`src/rtl/sd_pkg.sv`:
```
// Shared definitions for the SD SPI-mode card responder and host initialiser.
// Holds command indices, R1 bit positions, the responder FSM encoding and frame length.
// No ports; import with sd_pkg::*.
package sd_pkg;

    localparam int CMD_LEN     = 48;  // start + tx + index + arg + crc7 + end
    localparam int CMD_HDR_LEN = 40;  // bits covered by CRC7

    localparam logic [5:0] CMD0  = 6'd0;
    localparam logic [5:0] CMD8  = 6'd8;
    localparam logic [5:0] CMD41 = 6'd41;
    localparam logic [5:0] CMD55 = 6'd55;

    // R1 response bit positions
    localparam int R1_IDLE      = 0;
    localparam int R1_ERASE_RST = 1;
    localparam int R1_ILLEGAL   = 2;
    localparam int R1_CRC_ERR   = 3;

    typedef enum logic [2:0] {
        ST_HUNT,
        ST_RX,
        ST_DECODE,
        ST_NCR,
        ST_TX
    } rsp_state_t;

endpackage

```
`src/rtl/sd_crc7.sv`:
```
// Serial CRC7 (x^7 + x^3 + 1), MSB-first, zero initial value.
// Ports: SD_CLK, rst_n (async, active low), clr (synchronous clear), en (absorb din), crc (remainder).
// One bit per enabled cycle; clr has priority over en.
module sd_crc7 (
    input  logic       SD_CLK,
    input  logic       rst_n,
    input  logic       clr,
    input  logic       en,
    input  logic       din,
    output logic [6:0] crc
);

    logic fb;
    assign fb = din ^ crc[6];

    always_ff @(posedge SD_CLK or negedge rst_n) begin
        if (!rst_n) begin
            crc <= 7'd0;
        end else if (clr) begin
            crc <= 7'd0;
        end else if (en) begin
            crc <= {crc[5:0], 1'b0} ^ (fb ? 7'h09 : 7'h00);
        end
    end

endmodule

```
`src/rtl/sd_spi_card_responder.sv`:
```
// Card-side SD SPI-mode responder: frames 48-bit commands on SD_DATAIN, answers R1/R7 on SD_DATAOUT.
// Ports: SD_CLK/rst_n/SD_CS/SD_DATAIN in; SD_DATAOUT (idles 1), card_idle, card_ready, cmd_strobe, cmd_index, cmd_arg out.
// Optional CRC7 command check when SD_CARD_CRC7_CHECK_EN is defined; otherwise the CRC field is ignored.
module sd_spi_card_responder
    import sd_pkg::*;
#(
    parameter int NCR_BYTES   = 1,
    parameter int ACMD41_BUSY = 3
) (
    input  logic        SD_CLK,
    input  logic        rst_n,
    input  logic        SD_CS,
    input  logic        SD_DATAIN,
    output logic        SD_DATAOUT,
    output logic        card_idle,
    output logic        card_ready,
    output logic        cmd_strobe,
    output logic [5:0]  cmd_index,
    output logic [31:0] cmd_arg
);

    localparam int BUSY_W = (ACMD41_BUSY > 0) ? $clog2(ACMD41_BUSY + 1) : 1;
    // DECODE itself is the first filler cycle, so NCR holds for one less.
    localparam logic [5:0] NCR_CNT = 6'(8 * NCR_BYTES - 1);

    rsp_state_t state, state_nxt;

    logic [39:0]       rx_sr;     // first 40 bits of the frame: start, tx, index, arg
    logic [39:0]       tx_sr;     // response, left aligned
    logic [5:0]        cnt;
    logic              long_q;
    logic              spi_mode, app_cmd;
    logic [BUSY_W-1:0] busy;

    logic [5:0]        dec_idx;
    logic [31:0]       dec_arg;
    logic [7:0]        r1;
    logic [39:0]       dec_tx;
    logic              dec_long, dec_respond, crc_ok;
    logic              spi_mode_nxt, idle_nxt, ready_nxt, app_nxt;
    logic [BUSY_W-1:0] busy_nxt;

`ifdef SD_CARD_CRC7_CHECK_EN
    logic [6:0] crc_res;
    logic       crc_clr, crc_en;
    // Clearing in HUNT stands in for the always-zero start bit. Bits 1..46
    // (header plus received CRC) are absorbed; a good frame leaves remainder 0.
    assign crc_clr = (state == ST_HUNT);
    assign crc_en  = (state == ST_RX) && (cnt <= 6'd46);
    sd_crc7 u_crc7 (
        .SD_CLK (SD_CLK),
        .rst_n  (rst_n),
        .clr    (crc_clr),
        .en     (crc_en),
        .din    (SD_DATAIN),
        .crc    (crc_res)
    );
    assign crc_ok = (crc_res == 7'd0);
`else
    assign crc_ok = 1'b1;
`endif

    // Command decode: response and next card flags, applied in DECODE.
    always_comb begin
        dec_idx      = rx_sr[37:32];
        dec_arg      = rx_sr[31:0];
        spi_mode_nxt = spi_mode;
        idle_nxt     = card_idle;
        ready_nxt    = card_ready;
        app_nxt      = 1'b0;
        busy_nxt     = busy;
        dec_respond  = 1'b1;
        dec_long     = 1'b0;
        r1           = 8'h00;
        r1[R1_IDLE]  = card_idle;
        if (!spi_mode && (dec_idx != CMD0)) begin
            dec_respond = 1'b0;
        end else if (!crc_ok) begin
            app_nxt        = app_cmd;   // command not executed: flags untouched
            r1[R1_CRC_ERR] = 1'b1;
        end else begin
            case (dec_idx)
                CMD0: begin
                    spi_mode_nxt = 1'b1;
                    idle_nxt     = 1'b1;
                    ready_nxt    = 1'b0;
                    busy_nxt     = BUSY_W'(ACMD41_BUSY);
                    r1           = 8'h01;
                end
                CMD8: begin
                    if (dec_arg[11:8] == 4'h1) dec_long = 1'b1;
                    else                       r1[R1_ILLEGAL] = 1'b1;
                end
                CMD55: app_nxt = 1'b1;
                CMD41: begin
                    if (!app_cmd) begin
                        r1[R1_ILLEGAL] = 1'b1;
                    end else if (busy != '0) begin
                        busy_nxt = busy - BUSY_W'(1);
                    end else begin
                        idle_nxt  = 1'b0;
                        ready_nxt = 1'b1;
                        r1        = 8'h00;
                    end
                end
                default: r1[R1_ILLEGAL] = 1'b1;
            endcase
        end
        dec_tx = dec_long ? {r1, 24'h000001, dec_arg[7:0]} : {r1, 32'h0};
    end

    always_comb begin
        state_nxt = state;
        case (state)
            ST_HUNT:   if (!SD_CS && !SD_DATAIN) state_nxt = ST_RX;
            // Framing (start=0, tx=1, end=1) is judged once the end bit arrives.
            ST_RX:     if (cnt == 6'd47)
                           state_nxt = (SD_DATAIN && (rx_sr[39:38] == 2'b01)) ? ST_DECODE : ST_HUNT;
            ST_DECODE: state_nxt = dec_respond ? ST_NCR : ST_HUNT;
            ST_NCR:    if (cnt == 6'd1) state_nxt = ST_TX;
            ST_TX:     if (cnt == 6'd1) state_nxt = ST_HUNT;
            default:   state_nxt = ST_HUNT;
        endcase
        if (SD_CS) state_nxt = ST_HUNT;
    end

    always_ff @(posedge SD_CLK or negedge rst_n) begin
        if (!rst_n) state <= ST_HUNT;
        else        state <= state_nxt;
    end

    always_ff @(posedge SD_CLK or negedge rst_n) begin
        if (!rst_n) begin
            rx_sr      <= '0;
            tx_sr      <= '0;
            cnt        <= '0;
            long_q     <= 1'b0;
            spi_mode   <= 1'b0;
            app_cmd    <= 1'b0;
            busy       <= BUSY_W'(ACMD41_BUSY);
            card_idle  <= 1'b0;
            card_ready <= 1'b0;
            cmd_strobe <= 1'b0;
            cmd_index  <= '0;
            cmd_arg    <= '0;
        end else begin
            cmd_strobe <= (state == ST_DECODE);
            case (state)
                ST_HUNT: begin
                    cnt   <= 6'd1;
                    rx_sr <= {39'd0, SD_DATAIN};
                end
                ST_RX: begin
                    cnt <= cnt + 6'd1;
                    if (cnt < 6'd40) rx_sr <= {rx_sr[38:0], SD_DATAIN};
                end
                ST_DECODE: begin
                    cmd_index  <= dec_idx;
                    cmd_arg    <= dec_arg;
                    spi_mode   <= spi_mode_nxt;
                    card_idle  <= idle_nxt;
                    card_ready <= ready_nxt;
                    app_cmd    <= app_nxt;
                    busy       <= busy_nxt;
                    tx_sr      <= dec_tx;
                    long_q     <= dec_long;
                    cnt        <= NCR_CNT;
                end
                ST_NCR: cnt <= (cnt == 6'd1) ? (long_q ? 6'd40 : 6'd8) : cnt - 6'd1;
                ST_TX: begin
                    tx_sr <= {tx_sr[38:0], 1'b0};
                    cnt   <= cnt - 6'd1;
                end
                default: ;
            endcase
        end
    end

    // MISO changes on the falling edge; CS high forces it to 1 at the next one.
    always_ff @(negedge SD_CLK or negedge rst_n) begin
        if (!rst_n) SD_DATAOUT <= 1'b1;
        else        SD_DATAOUT <= ((state == ST_TX) && !SD_CS) ? tx_sr[39] : 1'b1;
    end

endmodule

```
`config.mk`:
```
export PLATFORM = asap7
export DESIGN_NAME = sd_spi_card_responder
export DESIGN_NICKNAME = d
export VERILOG_FILES = /design/src/rtl/sd_pkg.sv /design/src/rtl/sd_crc7.sv /design/src/rtl/sd_spi_card_responder.sv
export SDC_FILE = /design/constraint.sdc
export NUM_CORES = 1
export LEC_CHECK = 0
export BUFFER_PORTS_ARGS = -buffer_cell BUFx2_ASAP7_75t_R
export CORE_UTILIZATION = 48
export CORNER = BC
export DETAILED_ROUTE_END_ITERATION = 7
export MAX_ROUTING_LAYER = M5
export PLACE_DENSITY = 0.72
export SYNTH_ARGS = -nofsm -noshare
export SYNTH_HDL_FRONTEND = slang
export SYNTH_SLANG_ARGS = --single-unit
```
`constraint.sdc`:
```
# times in ps, capacitances in fF
create_clock -name SD_CLK -period 249 [get_ports SD_CLK]
set_input_delay 49.8 -clock SD_CLK [delete_from_list [all_inputs] [get_ports SD_CLK]]
set_output_delay 49.8 -clock SD_CLK [all_outputs]
set_load 10 [all_outputs]
```
---- Word-level counts from Yosys, hierarchy flattened ----
Cells that the tools add are included.
storage, ports and cells
  bits in registers ....................... 136
  output and inout bits ................... 42
operators by class
  multiplexer cells ....................... 37
  equality and inequality tests ........... 19
  $lt $le $gt $ge ......................... 1
  add/sub/neg operators ................... 3
  reductions and logical operators ........ 21
  bitwise gates (word level) .............. 1
operator list
  operator                                            count
  case mux 40 bit (2 select lines)                    2
  two-way mux 40 bit                                  1
  case mux 6 bit (5 select lines)                     1
  == test 6 bit (second input constant)               3
  two-way mux 3 bit                                   6
  case mux 3 bit (5 select lines)                     1
  two-way mux 1 bit                                   13
  two-way mux 6 bit                                   2
  != test 3 bit (second input constant)               4
  two-way mux 2 bit                                   5
  AND reduction 5 bit                                 2
  two-way mux 9 bit                                   1
  != test 2 bit (second input constant)               4
  case mux 2 bit (2 select lines)                     2
  nonzero test 2 bit                                  4
  adder 6 x 1 -> 6 bit (second input constant)        1
  == test 3 x 2 -> 1 bit (second input constant)      2
  == test 6 x 1 -> 1 bit (second input constant)      1
  == test 6 x 4 -> 1 bit (second input constant)      1
  logical NOT 6 bit                                   1
  less-than comparator 6 bit (second input constant)  1
  nonzero test 6 bit                                  1
  subtractor 6 x 1 -> 6 bit (second input constant)   1
  nonzero test 5 bit                                  1
  other kinds (15)                                    21

---- Depth between registers and ports, before layout ----
Gate-level depths: netlist (run 1).
  depth after elaboration ................. 6
  depth in mapped cells ................... 8

==> results of run 1 <==
==> cell type report <==
| cell class | instances | area share |
|---|---|---|
| clock buffers | 21 | 0.0379 |
| multi-input cells | 317 | 0.315 |
| repair buffers | 67 | 0.0521 |
| well taps | 102 | 0.0273 |
| flip-flops and latches | 136 | 0.474 |
| tie cells | 136 | 0.0546 |
| clock inverters | 12 | 0.0119 |
| inverters | 65 | 0.0271 |
==> synthesized netlist by cell type <==
cell | count | area, um2
NAND3x1 | 2 | 0.321
AO32x1 | 4 | 0.467
BUFx6f | 6 | 0.875
TIEHIx1 | 1 | 0.0437
INVx2 | 1 | 0.0583
BUFx2 | 24 | 1.75
NAND2x2 | 1 | 0.146
AOI22x1 | 1 | 0.146
AOI221x1 | 2 | 0.408
OR3x1 | 36 | 3.15
NAND2x1 | 49 | 4.29
OR4x1 | 2 | 0.204
INVx1 | 63 | 2.76
AND4x2 | 1 | 0.117
XNOR2x2 | 2 | 0.321
AO21x1 | 21 | 1.84
AO221x1 | 3 | 0.437
OA21x2 | 53 | 5.41
BUFx3 | 12 | 1.05
DFFASRHQNx1 | 136 | 51.6
BUFx4f | 2 | 0.233
AND3x1 | 7 | 0.612
OAI22x1 | 33 | 4.81
OA22x2 | 9 | 1.31
OR2x2 | 5 | 0.437
AOI21x1 | 11 | 1.28
OAI21x1 | 46 | 5.37
AND4x1 | 7 | 0.714
OA211x2 | 3 | 0.350
NOR2x1 | 5 | 0.437
AND2x2 | 4 | 0.350
AOI211x1 | 2 | 0.350
AND3x4 | 1 | 0.204
MAJx2 | 1 | 0.131
OR3x2 | 1 | 0.102
OR5x1 | 2 | 0.233
XOR2x2 | 1 | 0.160
AND5x1 | 2 | 0.233
INVx4 | 2 | 0.175
==> logic make-up after synthesis <==
group           Yosys count  synth area share
buf+inv                 110            0.0743
flops                   136             0.555
other cells               1          0.000471
compound gates          188             0.239
xor+xnor                  3           0.00518
fa+ha+maj                 1           0.00141
simple gates            125             0.124
==> per-layer routing <==
metal	vias up	GRT usage	share of wire
M7	-	-	0
M2	3388	0.186	0.38
M4	41	0.0238	0.076
M3	297	0.162	0.52
M6	0	-	0
M1	2144	-	-
M5	0	0.0207	0.022
==> registers in the layout, summed over array words and instances (netlist names) <==
| register | flops |
|---|---|
| cmd_index | 6 |
| long_q | 1 |
| cmd_strobe | 1 |
| busy | 2 |
| cnt | 6 |
| spi_mode | 1 |
| cmd_arg | 32 |
| state | 3 |
| app_cmd | 1 |
| card_ready | 1 |
| SD_DATAOUT | 1 |
| card_idle | 1 |
| tx_sr | 40 |
| rx_sr | 40 |
==> power groups by stage <==
stage,Combinational [mW],Clock [mW],Sequential [mW]
after floorplan,1.93,0.00220,1.08
after global placement,2.10,0.00220,1.11
after detailed placement,2.13,0.00220,1.12
after CTS,2.14,0.861,1.10
after global routing,2.22,0.886,1.11
final,2.14,0.851,1.10
==> what timing repair did <==
action                     in CTS  in global routing
setup endpoints to repair       1                  1
gates cloned                    0                  0
hold endpoints to repair        2                  1
resized for setup               3                  0
hold buffers                    1                  1
setup buffers                   0                  0
==> stage by stage <==
step	TNS [ps]	hold WS, ps	area, um2	total power, mW	util
2_1_floorplan	-19.5	24.0	99.0	3.01	-
3_3_place_gp	0	37.8	103	3.22	0.540
3_5_place_dp	0	39.1	103	3.24	0.540
4_1_cts	-60.0	2.66	109	4.10	0.569
5_1_grt	-64.5	1.12	109	4.22	0.570
6_report	-58.3	4.15	109	4.10	0.570
==> worst max-delay path by stage <==
stage | startpoint | to | slack [ps] | cells past startpoint
floorplan | state[0]$_DFFE_PN0P_ | SD_DATAOUT$_DFF_NN1_ | -19 | 6
global placement | SD_DATAOUT$_DFF_NN1_ | SD_DATAOUT | 5 | 2
detailed placement | SD_DATAOUT$_DFF_NN1_ | SD_DATAOUT | 6 | 2
CTS | SD_DATAOUT$_DFF_NN1_ | SD_DATAOUT | -60 | 2
global route | SD_DATAOUT$_DFF_NN1_ | SD_DATAOUT | -64 | 2
finish | SD_DATAOUT$_DFF_NN1_ | SD_DATAOUT | -58 | 2
==> worst register-to-register path: stages, from the launching register on <==
cell         delay (ps)
DFFASRHQNx1          49
NAND2x2              17
OR2x2                19
BUFx6f               24
NAND2x1              47
BUFx6f               27
OAI22x1              34
AO21x1               15
==> flow_summary_export.csv, run 1 <==
group,metric,value,unit
finish,area.growth.synth_to_final,17.3,%
power,power.switching,1.90,mW
placement,dp_cells,822,
power,p_leak,47.5,nW
flow_run,drv_cap,0,
setup_path,worst-path-buf-inv,2,
placement,preCtsSetupSlack,5.67,ps
cts,cts.clk_slew.worst_paths,11,ps
global_routing,grt-ovfl-total,0,
detailed_routing,drtAntennaViolNets,0,
status,violations,"negative setup slack",
die,ios,46,
setup_path,critical-path-max-stage-delay,37,ps
timing,max-slew-margin-rel,0.161,
finish,regArea,51.6,um2
cts,insertion_delay,62,ps
power,p_comb_frac,0.523,
finish,instances_no_fill,856,
detailed_routing,routedWlPerCell,1.83,um
yosys,synth-seq-cells,136,
die,die_width,15.9,um
setup_path,endpoint_kind,"output port",
detailed_routing,dr_wl_m4,119,um
setup_path,r2r-end,"tx_sr[34]$_DFFE_PN0P_",
die,die_h,15.9,um
global_routing,grt_max_degree,93,
setup_path,r2r_cells,7,
power,p_int,2.20,mW
yosys,yosysWarnings,1,
finish,nets,745,
setup_path,cpMaxStageDelayCell,"DFFASRHQNx1",
detailed_routing,vias_per_cell,6.86,
detailed_routing,drtIter0Drc,129,
yosys,syn_area,92.8,um2
finish,fillCellCount,951,
detailed_routing,dr_total_vias,5870,
timing,rsz0062_at_grt,"true",
worst_hold_path,worstHoldEndpoint,"rx_sr[0]$_DFFE_PN0P_",
global_routing,grt_pass1_wl,2.64,mm
placement,gp_congestion,0.600,
status,status,"finished with violations",
detailed_routing,wl_m3,820,um
power,power_density,37600,nW/um2
yosys,syn_avg_cell_area,0.165,um2
cts,cts_sinks,136,
timing,setup-violations-final,1,
setup_path,arrival,257,ps
global_routing,gr-usage-all-layers,0.104,
worst_hold_path,hold_start,"SD_DATAIN",
placement,io_buffer_count,45,
finish,diodes,0,
power,p_clk_frac,0.208,
die,initial_utilization,0.486,
finish,multi_input_area,34.3,um2
setup_path,critPathKind,"reg -> out",
placement,dp_hpwl,1.05,mm
die,die_area,253,um2
detailed_routing,wl,1.57,mm
cts,cts_tree,"built",
timing,worst_pin_slew,268,ps
timing,slew_viol_final,0,
detailed_routing,dr.pass1.iters,4,
worst_hold_path,hold_depth,2,
detailed_routing,drc,0,
yosys,ys_seq_area_frac,0.555,
setup_path,crit_family,"flip-flops",
cts,cts_buffers,17,
finish,final_layout_size_suffix_gt1_frac,0.244,
cts,htreeDepth,4,
power,ir_drop,0.00949,V
cts,clock_path_buffers,2,
detailed_routing,wl_m2,591,um
setup_path,cp_data_required_time,199,ps
yosys,netlist-cell-type-count,39,
global_routing,grt_pass1_vias,5522,
setup_path,path_cells,"INVx1, BUFx6f",
finish,layout_common_cells,"DFFASRHQNx1, TIEHIx1, INVx1, OA21x2, NAND2x1",
timing,clock_skew,6.70,ps
yosys,syn-instance-count,564,
die,core,191,um2
setup_path,critPathMaxFanout,1,
setup_path,worstReg2RegStart,"state[0]$_DFFE_PN0P_",
worst_hold_path,worstHoldPathType,"in -> reg",
cts,clock-root-buffer,"BUFx4",
power,p_sw_frac,0.463,
power,sequentialPowerShare,0.269,
timing,setup_ws,-58.3,ps
timing,hold_viol_final,0,
setup_path,start_kind,"flip-flop",
setup_path,rrSetupSlack,3,ps
die,rows,51,
Power figures use the tool's default switching activity.
==> run 2: changes to the inputs <==
--- a/constraint.sdc
+++ b/constraint.sdc
@@ -4,2 +4,2 @@
 set_output_delay 49.8 -clock SD_CLK [all_outputs]
-set_load 10 [all_outputs]
+set_load 1 [all_outputs]
==> run 2 against run 1 <==
- the flow finishes with violations (negative hold slack, negative setup slack)
- hold slack lost 9.0 ps
- clock power shrank 0.7%
- sequential cell count is the same
- final cell count is the same
- non-clock buffer count is the same
- sequential share of layout area is essentially flat
- die area is the same
- largest power group unchanged
==> flow_summary_export.csv, run 2 (synthesis gave the netlist of run 1 again) <==
group,metric,value,unit
setup_path,critical-path-max-stage-delay,37,ps
cts,post-cts-setup-buffer-count,0,
power,power.switching,1.50,mW
timing,tns,-52.2,ps
power,p_sw_frac,0.407,
setup_path,worst-path-buf-inv,2,
status,violations,"negative hold slack, negative setup slack",
timing,hold_viol_final,1,
global_routing,grt_max_degree,102,
timing,clock_skew,6.56,ps
power,sequentialPowerShare,0.300,
setup_path,endpoint_kind,"output port",
power,p_leak,47.2,nW
global_routing,grt-ovfl-total,0,
finish,design_area,109,um2
setup_path,cpMaxStageDelayCell,"DFFASRHQNx1",
finish,instances_no_fill,856,
worst_hold_path,worstHoldPathType,"in -> async",
die,core,191,um2
setup_path,rrSetupSlack,13,ps
timing,max-slew-margin-rel,0.128,
timing,slew_viol_final,0,
placement,gp_congestion,0.625,
cts,insertion_delay,63,ps
cts,cts_tree,"built",
cts,htreeDepth,4,
global_routing,grt_pass1_wl,2.63,mm
detailed_routing,routedWlPerCell,1.87,um
finish,nets,745,
cts,cts.clk_slew.worst_paths,11,ps
die,die_width,15.9,um
cts,clock_path_buffers,2,
die,initial_utilization,0.486,
finish,final_layout_size_suffix_gt1_frac,0.244,
timing,setup_ws,-52.2,ps
power,power_density,33800,nW/um2
placement,dp_cells,822,
placement,dp_hpwl,1.05,mm
detailed_routing,drtIter0Drc,185,
detailed_routing,wl,1.60,mm
power,p_int,2.18,mW
finish,area.growth.synth_to_final,17.2,%
die,die_area,253,um2
flow_run,drv_cap,0,
setup_path,start_kind,"flip-flop",
cts,cts_buffers,17,
setup_path,critPathKind,"reg -> out",
cts,clock-root-buffer,"BUFx4",
timing,timing.hold.ws,-4.83,ps
timing,rsz0062_at_grt,"true",
die,rows,51,
setup_path,arrival,251,ps
detailed_routing,dr.pass1.iters,4,
finish,reg_top3,"rx_sr (40), tx_sr (40), cmd_arg (32)",
setup_path,critPathMaxFanout,1,
timing,setup-violations-final,1,
global_routing,grt_pass1_vias,5540,
detailed_routing,drtAntennaViolNets,0,
detailed_routing,vias_per_cell,6.87,
power,ir_drop,0.0104,V
setup_path,cp_data_required_time,199,ps
setup_path,path_cells,"INVx1, BUFx3",
detailed_routing,drc,0,
power,p_clk_frac,0.230,
die,ios,46,
finish,fin_util,0.569,
finish,fillCellCount,922,
cts,cts_sinks,136,
setup_path,crit_family,"flip-flops",
placement,io_buffer_count,45,
placement,placed_cell_area,103,um2
finish,layout_common_cells,"DFFASRHQNx1, TIEHIx1, INVx1, OA21x2, NAND2x1",
global_routing,gr-usage-all-layers,0.105,
timing,worst_pin_slew,279,ps
finish,diodes,0,
status,status,"finished with violations",
detailed_routing,dr_total_vias,5883,
die,die_h,15.9,um
power,p_comb_frac,0.470,
## run 2: cell types whose count changed in the layout (fill, tap and decap cells not counted)
cell   previous run  this run
BUFx2            45        46
INVx5             5         4
INVx4             4         7
INVx3             3         1
BUFx8             3         2
## run 2: path summary, 6_finish.rpt
check,start,to,cells past startpoint
min in group SD_CLK,SD_CS,state[0]$_DFFE_PN0P_,3
worst max-delay path,SD_DATAOUT$_DFF_NN1_,SD_DATAOUT,2
worst max register to register,state[0]$_DFFE_PN0P_,cnt[4]$_DFFE_PN0P_,6
worst min register to register,tx_sr[32]$_DFFE_PN0P_,tx_sr[33]$_DFFE_PN0P_,1
max in group asynchronous,rst_n,SD_DATAOUT$_DFF_NN1_,1
worst min-delay path,rst_n,cnt[5]$_DFFE_PN0P_,2
## run 2: power by group through the flow
stage / clock, mW / combinational (mW) / sequential, mW
6_report: 0.845 / 1.73 / 1.10
5_1_grt: 0.879 / 1.80 / 1.12
4_1_cts: 0.853 / 1.73 / 1.10
3_5_place_dp: 0.00220 / 1.72 / 1.12
3_3_place_gp: 0.00220 / 1.69 / 1.12
2_1_floorplan: 0.00220 / 1.51 / 1.08
## run 2: final cells by class
class                   instances  area (um2)  share of cell area
flip-flops and latches        136        51.6               0.474
multi-input cells             317        34.3               0.316
tie cells                     136        5.95              0.0547
repair buffers                 67        5.67              0.0521
clock buffers                  21        4.02              0.0370
well taps                     102        2.97              0.0273
inverters                      65        2.95              0.0271
clock inverters                12        1.31              0.0121
## run 2: timing repair
item / 4_1_cts / 5_1_grt
setup endpoints to repair: 1 / 1
endpoints found under the hold margin: 2 / 1
hold buffers: 1 / 1
resized for setup: 1 / 0
## run 2: layer usage
metal,global-route usage,up-vias,routed length (um)
M7,-,-,0
M6,-,0,0
M5,0.0240,0,39
M4,0.0225,37,109
M3,0.161,281,829
M2,0.187,3421,621
M1,-,2144,-
## run 2: per-stage QoR
stage	total power [mW]	hold WS, ps	setup slack (ps)
5_1_grt	3.80	1.03	-59.5
3_5_place_dp	2.84	38.8	14.2
4_1_cts	3.69	0.340	-52.6
2_1_floorplan	2.59	24.0	-19.5
6_report	3.68	-4.83	-52.2
3_3_place_gp	2.81	37.9	17.2
